===== config.mk =====
export PLATFORM = ihp-sg13g2
export DESIGN_NAME = wb_la_master
export DESIGN_NICKNAME = d
export VERILOG_FILES = /design/src/rtl/wb_la_master.sv
export SDC_FILE = /design/constraint.sdc
export NUM_CORES = 1
export LEC_CHECK = 0
export BUFFER_PORTS_ARGS = -buffer_cell sg13g2_buf_2
export CAP_MARGIN = 10
export CORE_MARGIN = 17
export CORE_UTILIZATION = 44
export CTS_BUF_LIST = sg13g2_buf_16
export DETAILED_ROUTE_END_ITERATION = 8
export GPL_TIMING_DRIVEN = 0
export HOLD_SLACK_MARGIN = 0.1
export PLACE_DENSITY = 0.78
export SLEW_MARGIN = 20
export SYNTH_ARGS = -nofsm -noshare
export SYNTH_HDL_FRONTEND = slang
export SYNTH_SLANG_ARGS = --single-unit

===== constraint.sdc =====
create_clock -name wb_clk_i -period 2.4 [get_ports wb_clk_i]
set_input_delay 0.24 -clock wb_clk_i [delete_from_list [all_inputs] [get_ports wb_clk_i]]
set_output_delay 0.24 -clock wb_clk_i [all_outputs]
set_load 0.01 [all_outputs]

===== src/rtl/wb_la_master.sv =====
// wb_la_master: Wishbone classic initiator that runs one single read/write per accepted command.
// Optional REQ timeout abort enabled by defining WB_LA_MASTER_TIMEOUT_EN.
module wb_la_master #(
    parameter int AW        = 32,
    parameter int DW        = 32,
    parameter int TO_CYCLES = 255
) (
    input  logic            wb_clk_i,
    input  logic            wb_rst_i,
    input  logic            cmd_valid,
    output logic            cmd_ready,
    input  logic            cmd_we,
    input  logic [AW-1:0]   cmd_adr,
    input  logic [DW-1:0]   cmd_dat,
    input  logic [DW/8-1:0] cmd_sel,
    output logic            rsp_valid,
    output logic [DW-1:0]   rsp_dat,
    output logic            rsp_err,
    output logic            busy,
    output logic            wbm_cyc_o,
    output logic            wbm_stb_o,
    output logic            wbm_we_o,
    output logic [DW/8-1:0] wbm_sel_o,
    output logic [AW-1:0]   wbm_adr_o,
    output logic [DW-1:0]   wbm_dat_o,
    input  logic [DW-1:0]   wbm_dat_i,
    input  logic            wbm_ack_i
);
    typedef enum logic [1:0] {IDLE, REQ, RESP} state_t;
    state_t state, state_next;
    logic accept, ack, timeout;
    assign accept    = cmd_valid && state == IDLE;
    assign ack       = wbm_ack_i && state == REQ;
    assign cmd_ready = state == IDLE;
    assign wbm_cyc_o = state == REQ;
    assign wbm_stb_o = state == REQ;
    assign rsp_valid = state == RESP;
    assign busy      = state != IDLE;
`ifdef WB_LA_MASTER_TIMEOUT_EN
    logic [15:0] cnt;
    // ack takes priority over an expiry on the same edge
    assign timeout = state == REQ && !wbm_ack_i && cnt == 16'(TO_CYCLES - 1);
    always_ff @(posedge wb_clk_i or posedge wb_rst_i) begin
        if (wb_rst_i) cnt <= '0;
        else if (accept) cnt <= '0;
        else if (state == REQ && !wbm_ack_i) cnt <= cnt + 16'd1;
    end
`else
    assign timeout = 1'b0;
`endif
    always_comb begin
        state_next = state;
        case (state)
            IDLE:    state_next = cmd_valid ? REQ : IDLE;
            REQ:     state_next = (ack || timeout) ? RESP : REQ;
            default: state_next = IDLE;
        endcase
    end
    always_ff @(posedge wb_clk_i or posedge wb_rst_i) begin
        if (wb_rst_i) state <= IDLE;
        else state <= state_next;
    end
    always_ff @(posedge wb_clk_i or posedge wb_rst_i) begin
        if (wb_rst_i) begin
            wbm_we_o  <= 1'b0;
            wbm_sel_o <= '0;
            wbm_adr_o <= '0;
            wbm_dat_o <= '0;
            rsp_dat   <= '0;
            rsp_err   <= 1'b0;
        end else begin
            if (accept) begin
                wbm_we_o  <= cmd_we;
                wbm_sel_o <= cmd_sel;
                wbm_adr_o <= cmd_adr;
                wbm_dat_o <= cmd_dat;
            end else if (state == RESP) begin
                wbm_we_o  <= 1'b0;
                wbm_sel_o <= '0;
                wbm_adr_o <= '0;
                wbm_dat_o <= '0;
            end
            if (ack) begin
                rsp_dat <= wbm_we_o ? '0 : wbm_dat_i;
                rsp_err <= 1'b0;
            end else if (timeout) begin
                rsp_dat <= '0;
                rsp_err <= 1'b1;
            end
        end
    end
endmodule


===== ihp-sg13g2_excerpts/config.mk =====
# Some lines of ihp-sg13g2/config.mk
# The design's config.mk overrides what is set with ?=.
export DONT_USE_CELLS += \
sg13g2_lgcp_1 \
sg13g2_sighold \
sg13g2_slgcp_1 \
sg13g2_dfrbp_2
export CORE_MARGIN ?= 17.5
export PLACE_DENSITY ?= 0.65
export MIN_ROUTING_LAYER    ?= Metal2
export MAX_ROUTING_LAYER    ?= Metal5

===== ihp-sg13g2_excerpts/tech.lef =====
# Some lines of ihp-sg13g2/lef/sg13g2_tech.lef
LAYER Metal2
  TYPE ROUTING ;
  DIRECTION VERTICAL ;
  PITCH 0.48 ;
  WIDTH 0.20 ;
END Metal2
LAYER Metal3
  TYPE ROUTING ;
  DIRECTION HORIZONTAL ;
  PITCH 0.42 ;
  WIDTH 0.20 ;
END Metal3
LAYER Metal4
  TYPE ROUTING ;
  DIRECTION VERTICAL ;
  PITCH 0.48 ;
  WIDTH 0.20 ;
END Metal4
LAYER Metal5
  TYPE ROUTING ;
  DIRECTION HORIZONTAL ;
  PITCH 0.42 ;
  WIDTH 0.20 ;
END Metal5
# Some lines of ihp-sg13g2/lef/sg13g2_stdcell.lef
SITE CoreSite
  CLASS CORE ;
  SIZE 0.48 BY 3.78 ;
END CoreSite

===== ihp-sg13g2_excerpts/setRC.tcl =====
# Some lines of ihp-sg13g2/setRC.tcl
# kohm/um and pF/um, for estimates until the routed wires are extracted.
set_layer_rc -layer Metal2 -resistance 2.53519E-03 -capacitance 1.69121E-04
set_layer_rc -layer Metal3 -resistance 1.54329E-03 -capacitance 1.82832E-04
set_layer_rc -layer Metal4 -resistance 6.31424E-04 -capacitance 1.66454E-04
set_layer_rc -layer Metal5 -resistance 6.84051E-04 -capacitance 8.57431E-05
set_wire_rc -signal -resistance 2.07259E-03 -capacitance 1.73072E-04
set_wire_rc -clock -resistance 2.48603E-03 -capacitance 1.44812E-04

===== ihp-sg13g2_excerpts/cells.lib =====
/* Excerpt of the cell library that the flow read, with its values unchanged. It holds, for a
   selection of cell families, the type with the most total area after synthesis of run 1. Some
   cells of the worst setup path after synthesis of run 1 are included. Delay tables are given for
   some arcs of that path, cut to the rows and columns near its slews and loads. Other cells,
   attributes and tables are omitted. */
/* ihp-sg13g2/lib/sg13g2_stdcell_typ_1p20V_25C.lib */
library (sg13g2_stdcell_typ_1p20V_25C) {
  delay_model : table_lookup;
  capacitive_load_unit (1,pf);
  leakage_power_unit : "1pW";
  time_unit : "1ns";
  voltage_unit : "1V";
  input_threshold_pct_fall : 50;
  input_threshold_pct_rise : 50;
  nom_temperature : 25;
  nom_voltage : 1.2;
  output_threshold_pct_fall : 50;
  output_threshold_pct_rise : 50;
  slew_lower_threshold_pct_fall : 20;
  slew_lower_threshold_pct_rise : 20;
  slew_upper_threshold_pct_fall : 80;
  slew_upper_threshold_pct_rise : 80;
  operating_conditions (sg13g2_stdcell_typ_1p20V_25C) {
    process : 1;
    temperature : 25;
    voltage : 1.2;
  }
  lu_table_template (TIMING_DELAY_7x7ds1) {
    variable_1 : input_net_transition;
    variable_2 : total_output_net_capacitance;
  }
  cell (sg13g2_buf_1) {
    area : 7.2576;
    pin (X) {
      direction : "output";
      function : "A";
      max_capacitance : 0.3;
      timing () {
        related_pin : "A";
        timing_sense : positive_unate;
        timing_type : combinational;
        cell_rise (TIMING_DELAY_7x7ds1) {
          index_1 ("0.0186, 0.0966, 0.174, 0.3294");
          index_2 ("0.001, 0.0234, 0.039");
          values ( \
            "0.0497009, 0.115315, 0.158891", \
            "0.0829743, 0.149228, 0.192875", \
            "0.103788, 0.170779, 0.214343", \
            "0.132908, 0.202704, 0.246186" \
          );
        }
      }
    }
    pin (A) {
      direction : "input";
      capacitance : 0.00226339;
      rise_capacitance : 0.00229273;
      fall_capacitance : 0.00223405;
    }
  }
  cell (sg13g2_buf_4) {
    area : 14.5152;
    pin (X) {
      direction : "output";
      function : "A";
      max_capacitance : 1.2;
      timing () {
        related_pin : "A";
        timing_sense : positive_unate;
        timing_type : combinational;
        cell_rise (TIMING_DELAY_7x7ds1) {
          index_1 ("0.0186, 0.0966");
          index_2 ("0.001, 0.0936");
          values ( \
            "0.0708627, 0.146472", \
            "0.112562, 0.189354" \
          );
        }
      }
    }
    pin (A) {
      direction : "input";
      capacitance : 0.00370215;
      rise_capacitance : 0.0038592;
      fall_capacitance : 0.00354511;
    }
  }
  cell (sg13g2_dfrbpq_1) {
    area : 48.9888;
    cell_leakage_power : 510.516;
    pin (Q) {
      direction : "output";
      function : "IQ";
      max_capacitance : 0.3;
      timing () {
        related_pin : "CLK";
        timing_sense : non_unate;
        timing_type : rising_edge;
        cell_rise (TIMING_DELAY_7x7ds1) {
          index_1 ("0.0186, 0.0966, 0.174");
          index_2 ("0.001, 0.0234");
          values ( \
            "0.156312, 0.221556", \
            "0.193883, 0.259702", \
            "0.219552, 0.28525" \
          );
        }
      }
    }
    pin (CLK) {
      direction : "input";
      capacitance : 0.00276968;
      rise_capacitance : 0.00296935;
      fall_capacitance : 0.00253673;
    }
    pin (D) {
      direction : "input";
      capacitance : 0.00141962;
      rise_capacitance : 0.00140953;
      fall_capacitance : 0.00142972;
    }
    pin (RESET_B) {
      direction : "input";
      capacitance : 0.00508666;
      rise_capacitance : 0.00509659;
      fall_capacitance : 0.00507838;
    }
    ff (IQ,IQN) {
      clear : "RESET_B'";
      clocked_on : "CLK";
      next_state : "D";
    }
  }
  cell (sg13g2_inv_1) {
    area : 5.4432;
    cell_leakage_power : 63.0032;
    pin (Y) {
      direction : "output";
      function : "!(A)";
      max_capacitance : 0.3;
    }
    pin (A) {
      direction : "input";
      capacitance : 0.00286745;
      rise_capacitance : 0.0029192;
      fall_capacitance : 0.00281571;
    }
  }
  cell (sg13g2_nand2_1) {
    area : 7.2576;
    cell_leakage_power : 81.2456;
    pin (Y) {
      direction : "output";
      function : "!(A*B)";
      max_capacitance : 0.3;
    }
    pin (A) {
      direction : "input";
      capacitance : 0.00288593;
      rise_capacitance : 0.00292764;
      fall_capacitance : 0.00284422;
    }
    pin (B) {
      direction : "input";
      capacitance : 0.00297812;
      rise_capacitance : 0.00309603;
      fall_capacitance : 0.0028602;
    }
  }
  cell (sg13g2_nor2b_1) {
    area : 9.072;
    pin (Y) {
      direction : "output";
      function : "!(A+!B_N)";
      max_capacitance : 0.3;
      timing () {
        related_pin : "B_N";
        timing_sense : positive_unate;
        timing_type : combinational;
        cell_rise (TIMING_DELAY_7x7ds1) {
          index_1 ("0.0966, 0.174, 0.3294");
          index_2 ("0.001, 0.0234, 0.039");
          values ( \
            "0.105429, 0.236985, 0.327056", \
            "0.126989, 0.258726, 0.348764", \
            "0.15766, 0.290193, 0.380441" \
          );
        }
      }
    }
    pin (A) {
      direction : "input";
      capacitance : 0.00292348;
      rise_capacitance : 0.00299738;
      fall_capacitance : 0.00284958;
    }
    pin (B_N) {
      direction : "input";
      capacitance : 0.00226593;
      rise_capacitance : 0.00229613;
      fall_capacitance : 0.00223574;
    }
  }
  cell (sg13g2_o21ai_1) {
    area : 9.072;
    cell_leakage_power : 126.64;
    pin (Y) {
      direction : "output";
      function : "!((A1+A2)*B1)";
      max_capacitance : 0.3;
    }
    pin (A1) {
      direction : "input";
      capacitance : 0.00337155;
      rise_capacitance : 0.00346418;
      fall_capacitance : 0.00327892;
    }
    pin (A2) {
      direction : "input";
      capacitance : 0.0033406;
      rise_capacitance : 0.00352754;
      fall_capacitance : 0.00315366;
    }
    pin (B1) {
      direction : "input";
      capacitance : 0.00320963;
      rise_capacitance : 0.00329962;
      fall_capacitance : 0.00311964;
    }
  }
}

# --- After elaboration in Yosys (flattened, before gate mapping) ---
# Index checks and enable logic that the tools add are counted.
classes:
  n_eq_ne: 2
  mux: 13
  reduce_logical: 5
op_table:
  columns: ["operator", "count"]
  rows:
  - ["$mux 32", 5]
  - ["$mux 4", 2]
  - ["$mux 1", 4]
  - ["$pmux 2 s2", 1]
  - ["$reduce_bool 2->1", 2]
  - ["$eq 2x1->1 const B", 1]
  - ["$eq 2x2->1 const B", 1]
  - ["$logic_and 1x1->1", 2]
  - ["$logic_not 2->1", 1]
  - ["$mux 2", 1]
word_totals:
  reg_bits: 104
  in_bits: 105
  out_inout_bits: 107
  wordCells: 27

# --- Depth between registers and ports, before layout ---
# Gate-level depths: netlist of run 1.
depth:
  ltp_word: 4
  ltp_mapped: 6
  depth_no_buf: 4

# --- Worst setup path after synthesis of run 1 ---
# OpenSTA, ideal clock, no wires.
synth_path:
  path_type: "reg-to-output"
  start: "reg state[0]"
  end: "out wbm_stb_o"
  arrival_ns: 0.734
  required_ns: 2.160
  setup_slack_ns: 1.426
  path_stages_with_launch: 5
  path_buffers: 3
  cell_sequence: "dfrbpq_1 > buf_4 > buf_1 > nor2b_1 > buf_1"
synth_via:
  elab_chain_cells: 1
synth_rtl:
  columns: ["item", "line", "text"]
  rows:
  - ["start, declared", "30", "state_t state, state_next;"]
  - ["start signal, assigned", "61", "else state <= state_next;"]
  - ["$eq 2x1->1", null, null]
  - ["end, declared", "21", "output logic wbm_stb_o,"]
# Every way passes these cells.

# --- Worst setup path after layout of run 1 ---
layout_path:
  start: "reg state[0]"
  end: "out wbm_stb_o"
layout_via:
  elab_chain_cells: 1
layout_rtl:
  columns: ["item", "line", "text"]
  rows:
  - ["$eq 2x1->1", "36", "assign wbm_stb_o = state == REQ;"]
# Every way passes these cells.

# --- The excerpt's cells in the synthesized netlist of run 1 ---
synth_cells_by_type:
  columns: ["cell", "count", "area_um2"]
  rows:
  - ["dfrbpq_1", 103, 5045.8]
  - ["o21ai_1", 170, 1542.2]
  - ["nand2_1", 50, 362.9]
  - ["inv_1", 55, 299.4]
  - ["buf_1", 19, 137.9]
  - ["buf_4", 7, 101.6]
  - ["nor2b_1", 3, 27.2]
  - ["other types (9)", 51, 560.6]
  - ["all cells", 458, 8077.7]

# --- Slew, load and delay along the worst setup path after synthesis of run 1 ---
# OpenSTA, ideal clock, no wires.
synth_launch:
  path_type: "reg-to-output"
  launch_clk_at_ns: 0.0000
synth_path_arcs:
  columns: ["cell", "pins", "edges", "input_transition_ns", "load_pF", "cell_delay_ns", "out_arrival_ns"]
  rows:
  - ["dfrbpq_1", "CLK -> Q", "rise -> rise", 0.0000, 0.0094, 0.1718, 0.1718]
  - ["buf_4", "A -> X", "rise -> rise", 0.0495, 0.0260, 0.1079, 0.2798]
  - ["buf_1", "A -> X", "rise -> rise", 0.0439, 0.0325, 0.1518, 0.4316]
  - ["nor2b_1", "B_N -> Y", "rise -> rise", 0.1406, 0.0123, 0.1840, 0.6156]
  - ["buf_1", "A -> X", "rise -> rise", 0.1292, 0.0100, 0.1185, 0.7341]
synth_path_end:
  arrival_ns: 0.7341
  required_ns: 2.1600
  setup_slack_ns: 1.4259

==> results.md, run 1 <==
- The flow ran to the end, but the final reports show violations.
- The final reports fail on max-fanout violations.
- After layout, the worst setup slack is 724 ps.
- Hold repair after CTS inserted 0 buffers.
- The final hold slack is 202 ps.
- The average size of a mapped cell is 17.6 um^2.
- Ranked by instance count, the synthesized netlist is headed by sg13g2_o21ai_1, sg13g2_dfrbpq_1, sg13g2_inv_1.
- TritonCTS built the clock tree.
- At the end of the flow, the number of nets in the layout was 842.
- The simple logic cell fraction of the synthesized area is 8.87%.
- The number of warnings reported in the yosys synthesis log is 1.
- The die covers 28700 um^2.
- The net count after synthesis is 563.
- The number of antenna cells inserted is 0.
- For the pin with the worst max-slew slack, the measured transition is 256 ps.
- The worst supply voltage drop on vdd is 0.00970 V.
- The die extent in x is 169 um.
- Synthesis instantiated 16 different standard cells from the library.
- For this design, the slowest cell found on the critical path is sg13g2_buf_1.
- The mean routed wirelength per cell is 27.9 um.
- The synthesized netlist devotes 19.2% of its cell area to compound gates.
- Setup repair after global routing left no endpoint under its margin.
- Based on the critical path, the design can be clocked at up to 597 MHz.
- The number of rows in the core area is 35.
- The I/O pin count is 212.
- For this block, the initial DRC count from the detailed router was 145.
- Walking the worst path, the cells encountered are buf_4, buf_1, buf_1, buf_1, nor2b_1, buf_1, buf_2.
- The via count normalized by instance count is 5.50.
- After detailed routing, the number of remaining DRC violations is 0.
- Before CTS, the worst setup slack after placement is 888 ps.
- The number of clock sinks is 103.
- The floorplan step set the die height to 169 um.
- The leftover overflow at the end of global routing is 0.
- The critical path's largest stage delay is 210 ps.
- The estimated wirelength of the detail-placed design is 16900 um.
- STA classifies the critical path endpoint as an output pin.
- The area of all placed cells without fillers is 11200 um^2.
- Before antenna repair, the detailed router went through 4 iterations.
- The number of max-fanout violations in the final report is 1.
- The port buffer count is 210.
- The clock-pin slew reported for the worst setup and hold paths after clock tree synthesis is 30 ps.
- The largest net degree at the start of global routing is 17.
- The share of layout cells above drive strength 1 is 33.2%.
- The routability-driven placement congestion ratio is 0.581.
- The worst slew slack as a fraction of its limit is 89.8%.
- The wire length on Metal4 is 332 um.
- The synthesized design spends more area on one cell type than any other, namely sg13g2_dfrbpq_1.
- The proportion of synthesized area in mux cells is 0%.
- By area, the combinational part of the netlist is dominated by compound AO/OA/AOI/OAI gates.
- In the finished design, the share of the clock period the worst path needs comes to 69.8%.
- The synthesized area is 8080 um^2.
- Sequential elements use 62.5% of the synthesized area.
- The number of resized instances in the post-cts repair step is 0.
- The total wirelength of the detailed-routed design is 20800 um.
- The global routing usage summed across all routing layers is 9.54%.
- The clock insertion delay at the later pin of the skew report is 210 ps.
- The detail route stage leaves a number of antenna-violating nets equal to 0.
- Synthesis produced 458 cells.
- The area added between synthesis and finish is 38.2%.
- For this design the static power due to leakage is 501 nW.
- Once the clock tree was built, the setup fixing pass inserted 0 buffers.
- The H-tree depth reported by CTS is 4.
- The worst endpoint required time is 2160 ps.
- sg13g2_o21ai_1 is the most common cell in the netlist.
- The kind of critical path is flip-flop to output pin.
- Synthesis inferred 103 register bits.
- The areal power density over the cells is 569 nW/um^2.
- The clock buffer count from CTS is 17.
- For the final database, setup skew stands at 3.67 ps.
- The first-pass GRT wire length is 30900 um.
- Setup violations remaining at the end of the flow were counted as 0.
- After synthesis, the cell types taking the most area are sg13g2_dfrbpq_1, sg13g2_o21ai_1, sg13g2_nand2_1.
- At the worst endpoint, the arrival time is 1440 ps.
- The number of global-route vias before repair is 4239.
- The number of well taps is 0.
- The initial core utilization is 45.3%.
- The cell with the most instances on the worst path is sg13g2_buf_1.
- The peak fanout along the critical path is 8.
- Across the run, the number of max-cap violations was 0.
- The placed instances occupy a cell area of 10300 um^2.
- The most used flip-flop cell after synthesis is sg13g2_dfrbpq_1.
- The share of synthesized area in the top cell type comes to 62.5%.
- The count of final max-slew check failures is 0.
- The core footprint is 17800 um^2.
- For the finished layout, the period the worst path requires is 1680 ps.
- The xor-xnor portion of the synthesized cell area is 0%.
- Detailed routing inserted a total of 4091 vias.
- The Metal3 wire length is 9280 um.
- Counting along the longest clock path gives a buffer depth of 2.
- The tree is rooted in a sg13g2_buf_16.
- For this block, wires on Metal2 add up to 11100 um.
- The worst setup path is launched from a flip-flop.
- In this run the worst hold path is classified as input port to flip-flop.
- The number of antenna violations at the first check in global routing was 0.
- The final hold violation count is 0.
state kept, by name (all words and copies together), names as in the netlist:
register   flops
state          2
wbm_we_o       1
wbm_dat_o     32
rsp_dat       32
wbm_sel_o      4
wbm_adr_o     32
layout make-up:
cell class                      count  area, um^2
Timing Repair Buffer              260        2270
Multi-Input combinational cell    260        2270
Clock buffer                       17         771
Clock inverter                      9        49.0
Inverter                           56         307
Buffer                             38         450
Tie cell                            1        7.26
Sequential cell                   103        5050
Fill cell                         930        6680
cells in the final DEF, fill, tap and decap left out:
cell type / n
sg13g2_or2_1: 1
sg13g2_buf_1: 69
sg13g2_nand2_1: 50
sg13g2_nand3b_1: 1
sg13g2_buf_16: 17
sg13g2_tielo: 1
sg13g2_inv_2: 1
sg13g2_buf_8: 7
sg13g2_o21ai_1: 170
sg13g2_dfrbpq_1: 103
sg13g2_nor2_1: 2
sg13g2_buf_2: 215
sg13g2_nand2b_1: 32
sg13g2_buf_4: 7
sg13g2_inv_1: 64
sg13g2_a21oi_1: 1
sg13g2_nor2b_1: 3
critical path: cells and delay by family (launching register included):
family / cells / cell delay, ps
flip-flops: 1 / 200
AND/OR/NAND/NOR: 1 / 180
buffers and inverters: 6 / 850
report_power, final:
part | switching (mW) | internal, mW
Clock | 0.501 | 1.03
Combinational | 0.803 | 0.658
Sequential | 0.207 | 3.15
Total | 1.51 | 4.84
metrics by stage:
stage / util (%) / power (mW) / setup TNS, ps / instances
after floorplan: - / 4.03 / 0 / 458
after global placement: 55.9 / 4.73 / -46140 / 668
after detailed placement: 58.0 / 4.84 / 0 / 718
after CTS: 62.6 / 6.39 / 0 / 744
after global routing: 62.6 / 6.63 / 0 / 744
final: 62.6 / 6.36 / 0 / 744
per-layer routing:
| metal | share of wire [%] | track usage, % |
|---|---|---|
| Metal2 | 54 | 23.8 |
| Metal5 | 0.077 | 0 |
| Metal3 | 45 | 15.3 |
| Metal4 | 1.6 | 0 |
cells by family (layout without fill, tap and decap cells):
kind of cell,after synthesis,in the layout
DFF,103,103
buffers and inverters,94,380
AOI/OAI and AO/OA,171,171
and+or+nand+nor,89,89
other,1,1
worst paths after layout:
path	from	to	slack, ps	cells after the start
max in group asynchronous	wb_rst_i	wbm_dat_o[2]$_DFFE_PP0P_	1140	6
worst max register to register	state[0]$_DFF_PP0_	wbm_adr_o[27]$_DFFE_PP0P_	930	9
worst max-delay path	state[0]$_DFF_PP0_	wbm_stb_o	720	7
worst min register to register	rsp_dat[18]$_DFFE_PP0P_	rsp_dat[18]$_DFFE_PP0P_	280	2
min in group asynchronous	wb_rst_i	wbm_adr_o[26]$_DFFE_PP0P_	440	3
worst min-delay path	cmd_adr[8]	wbm_adr_o[8]$_DFFE_PP0P_	200	3
Note: power is estimated with default switching activity, not from simulation.
==> inputs of run 2 (changes only) <==
==> constraint.sdc (replaced) <==
create_clock -name wb_clk_i -period 1.45 [get_ports wb_clk_i]
set_input_delay 0.145 -clock wb_clk_i [delete_from_list [all_inputs] [get_ports wb_clk_i]]
set_output_delay 0.145 -clock wb_clk_i [all_outputs]
set_load 0.01 [all_outputs]
==> run 2 against run 1 <==
Against the previous run:
- critical path depth is the same
- the flow still finishes with violations (max-fanout violations)
- sequential power grew 65%
- first-iteration DRC count grew 40%
- worst hold slack lost 95 ps
- sequential cell count is the same
- power grew 67%
- global-route usage grew 0.69 points
- combinational power grew 73%
- clock skew grew 7.8 ps
- critical endpoint unchanged
- via count grew 7.0%
==> results.md, run 2 (same netlist as run 1, synthesis figures left out) <==
- Setup violations remaining at the end of the flow were counted as 0.
- The worst setup path is of the flip-flop to output pin kind.
- OpenSTA, run right after detailed placement, puts the worst setup slack at 17.5 ps.
- At the worst endpoint, the arrival time is 1160 ps.
- Global routing used 10.2% of the available tracks.
- The clock period could shrink to 1310 ps.
- At the later pin of the worst-skew pair, clock insertion delay measures 220 ps.
- The Metal3 wire length is 9730 um.
- The setup slack after layout is 143 ps.
- The via count normalized by instance count is 5.55.
- The number of well taps is 0.
- The most common library cell in the layout ignoring fill and taps is sg13g2_buf_2.
- The critical path's largest stage delay is 200 ps.
- The number of global-route vias before repair was 4524.
- The run finished, with violations left.
- The area enclosed by the die boundary is 28700 um^2.
- The most critical setup path has its startpoint at state[0]$_DFF_PP0_.
- The number of clock sinks is 103.
- The checks that failed: max-fanout violations.
- In this run the standard cell core region covers 17800 um^2.
- The count of final max-slew check failures is 0.
- The largest registers in the layout are rsp_dat x32, wbm_adr_o x32, wbm_dat_o x32.
- The clock network fraction of total power is 23.9%.
- The share of layout cells above drive strength 1 is 32.1%.
- The number of antenna violations at the first check in global routing is 0.
- In the routed design, unresolved DRC markers number 0.
- The worst setup path is launched from a flip-flop.
- The first global-routing pass estimated 33100 um of wire.
- The H-tree depth reported by CTS is 4.
- Setup slack on the worst reg-to-reg path comes out at 150 ps.
- The root buffer cell chosen for the clock tree is sg13g2_buf_16.
- Measured against its own limit, the worst slew margin works out to 89.8%.
- Once layout is complete, the utilization of the core stands at 66.8%.
- Summing over every cut layer, the via total after detailed routing is 4379.
- The critical register-to-register path startpoint is state[0]$_DFF_PP0_.
- In the finished design, the share of the clock period the worst path needs comes to 90.2%.
- The filler cells instantiated in the layout total 842.
- The count of antenna-violating nets left after detailed routing is 0.
- The total wirelength of the detailed-routed design is 21800 um.
- The mean routed wirelength per cell is 27.6 um.
- The first detailed-routing pass took 4 iterations.
- The HPWL after detailed placement is 16900 um.
- IR analysis of the VDD net gives a maximum drop of 0.0257 V.
- The final layout contains 887 nets.
- The slew at the pin with the worst max-slew slack is 255 ps.
- Summed over all layers, the global routing overflow is 0.
- The number of rows in the core area is 35.
- The detailed router put a total of 11300 um of wire on Metal2.
- The critical path contains buffers and inverters numbering 6 combined.
- Overall power consumption after layout is estimated at 10.6 mW.
- The clock buffer count from CTS is 17.
- The largest net degree at the start of global routing is 17.
- The worst endpoint required time is 1310 ps.
- The clock-pin slew reported for the worst setup and hold paths after clock tree synthesis is 30 ps.
- The areal power density over the cells is 893 nW/um^2.
- In this run, the number of DRC markers left after iteration 0 of detailed routing was 203.
- The peak fanout along the critical path is 8.
- 0 antenna diodes ended up in the layout.
- For this run, the top clock speed supported by timing is 765 MHz.
- The share of total power dissipated in sequential elements is 52.3%.
- Leaving out fill and tap cells, the most frequent cells in the layout are sg13g2_buf_2, sg13g2_o21ai_1, sg13g2_dfrbpq_1.
- The maximum number of buffers from clock root to sink is 2.
- The number of maximum-capacitance constraint violations is 0.
- The die boundary height is 169 um.
- The initial core utilization is 45.3%.
- The slowest stage of the critical path belongs to the cell sg13g2_dfrbpq_1.
- In this run the static leakage power is 478 nW.
- In this run the count of I/O pins placed on the die edge is 212.
- The die extent in x is 169 um.
- STA classifies the critical path endpoint as an output pin.
- The dominant delay contributor by cell family on the critical path is buffers and inverters.
- The post-CTS setup buffer count is 0.
- The placed cell count is 719.
- The port buffer count is 210.
- The non-filler instance count after layout is 789.
- The cell with the most instances on the worst path is sg13g2_buf_4.
- The number of max-fanout violations in the final report was 1.
- The min-delay analysis places its worst path in the category input port to flip-flop.
- The final hold violation count is 0.
- Setup repair after global routing left no endpoint under its margin.
- TritonCTS built the clock tree.
- In this run, the combinational gates consume 23.7% of the power.
- The clock skew is 11.4 ps.
- The wire length on Metal4 is 736 um.
- The hold path startpoint is wbm_dat_i[0].
- Summed over all nets, the switching power comes to 2.54 mW.
- The internal power is 8.10 mW.
- Traced cell by cell, the critical path runs through buf_4, buf_4, buf_2, buf_4, nor2b_2, buf_1, buf_2.
- The area growth from synthesis to layout is 47.5%.
- The switching power share of the total is 23.9%.
- The congestion estimate from routability-driven global placement came to 0.576.
==> run 2: cell count changes in the layout (fill, tap and decap cells not counted) <==
cell                  delta
sg13g2_nor2b_2           +1
sg13g2_dlygate4sd3_1    +44
sg13g2_inv_2             +1
sg13g2_inv_1             -1
sg13g2_buf_2             +2
sg13g2_nor2b_1           -1
sg13g2_buf_1             -3
sg13g2_buf_4             +2
==> run 2: cell type report <==
| cell class | count | area (um^2) | share of cell area (%) |
|---|---|---|---|
| inverter | 56 | 308 | 2.59 |
| multi-input combinational | 260 | 2270 | 19.1 |
| tie | 1 | 7.26 | 0.0609 |
| buffer | 38 | 452 | 3.79 |
| sequential | 103 | 5050 | 42.3 |
| clock buffer | 17 | 771 | 6.47 |
| timing repair buffer | 305 | 3010 | 25.3 |
| clock inverter | 9 | 49.0 | 0.411 |
==> run 2: timing repair <==
action,4_1_cts,5_1_grt
setup endpoints to repair,3,8
hold buffers,42,2
endpoints found under the hold margin,42,2
resized for setup,3,4
==> run 2: worst register-to-register path, stage by stage, from the launching register on <==
cell and delay, ps:
sg13g2_dfrbpq_1 190, sg13g2_buf_4 80, sg13g2_buf_4 90, sg13g2_nor2b_1 80, sg13g2_buf_4 110, sg13g2_buf_2 140
sg13g2_buf_8 100, sg13g2_buf_1 180, sg13g2_nand2_1 100, sg13g2_o21ai_1 110
==> run 2: path summary, 6_finish.rpt <==
check                                       endpoint  cells past startpoint
hold / removal                rsp_dat[0]$_DFFE_PP0P_                      3
min in group asynchronous   wbm_sel_o[2]$_DFFE_PP0P_                      3
max in group asynchronous     rsp_dat[2]$_DFFE_PP0P_                      6
setup reg to reg           wbm_adr_o[29]$_DFFE_PP0P_                      9
setup / recovery                           wbm_stb_o                      7
hold reg to reg               rsp_dat[1]$_DFFE_PP0P_                      2
==> run 2: layer usage <==
layer / global-route usage (%) / share of wire [%] / vias up
Metal5: 0 / 0 / -
Metal3: 16.1 / 45 / 123
Metal1: - / - / 2228
Metal2: 25.9 / 52 / 2028
Metal4: 0 / 3.4 / 0
==> run 2: stage by stage <==
step | TNS, ps | instance area (um^2) | hold WS [ps]
final | 0 | 11900 | 107
after floorplan | 0 | 8080 | 250
after CTS | 0 | 11900 | 100
after global placement | -19500 | 9980 | 271
after global routing | 0 | 11900 | 101
after detailed placement | 0 | 10400 | 275
==> run 2: power groups by stage <==
stage / Clock, mW / Combinational (mW) / Sequential (mW)
2_1_floorplan: 0 / 0.925 / 5.73
3_3_place_gp: 0 / 2.27 / 5.55
3_5_place_dp: 0 / 2.42 / 5.59
4_1_cts: 2.58 / 2.51 / 5.56
5_1_grt: 2.67 / 2.77 / 5.65
6_report: 2.55 / 2.53 / 5.56
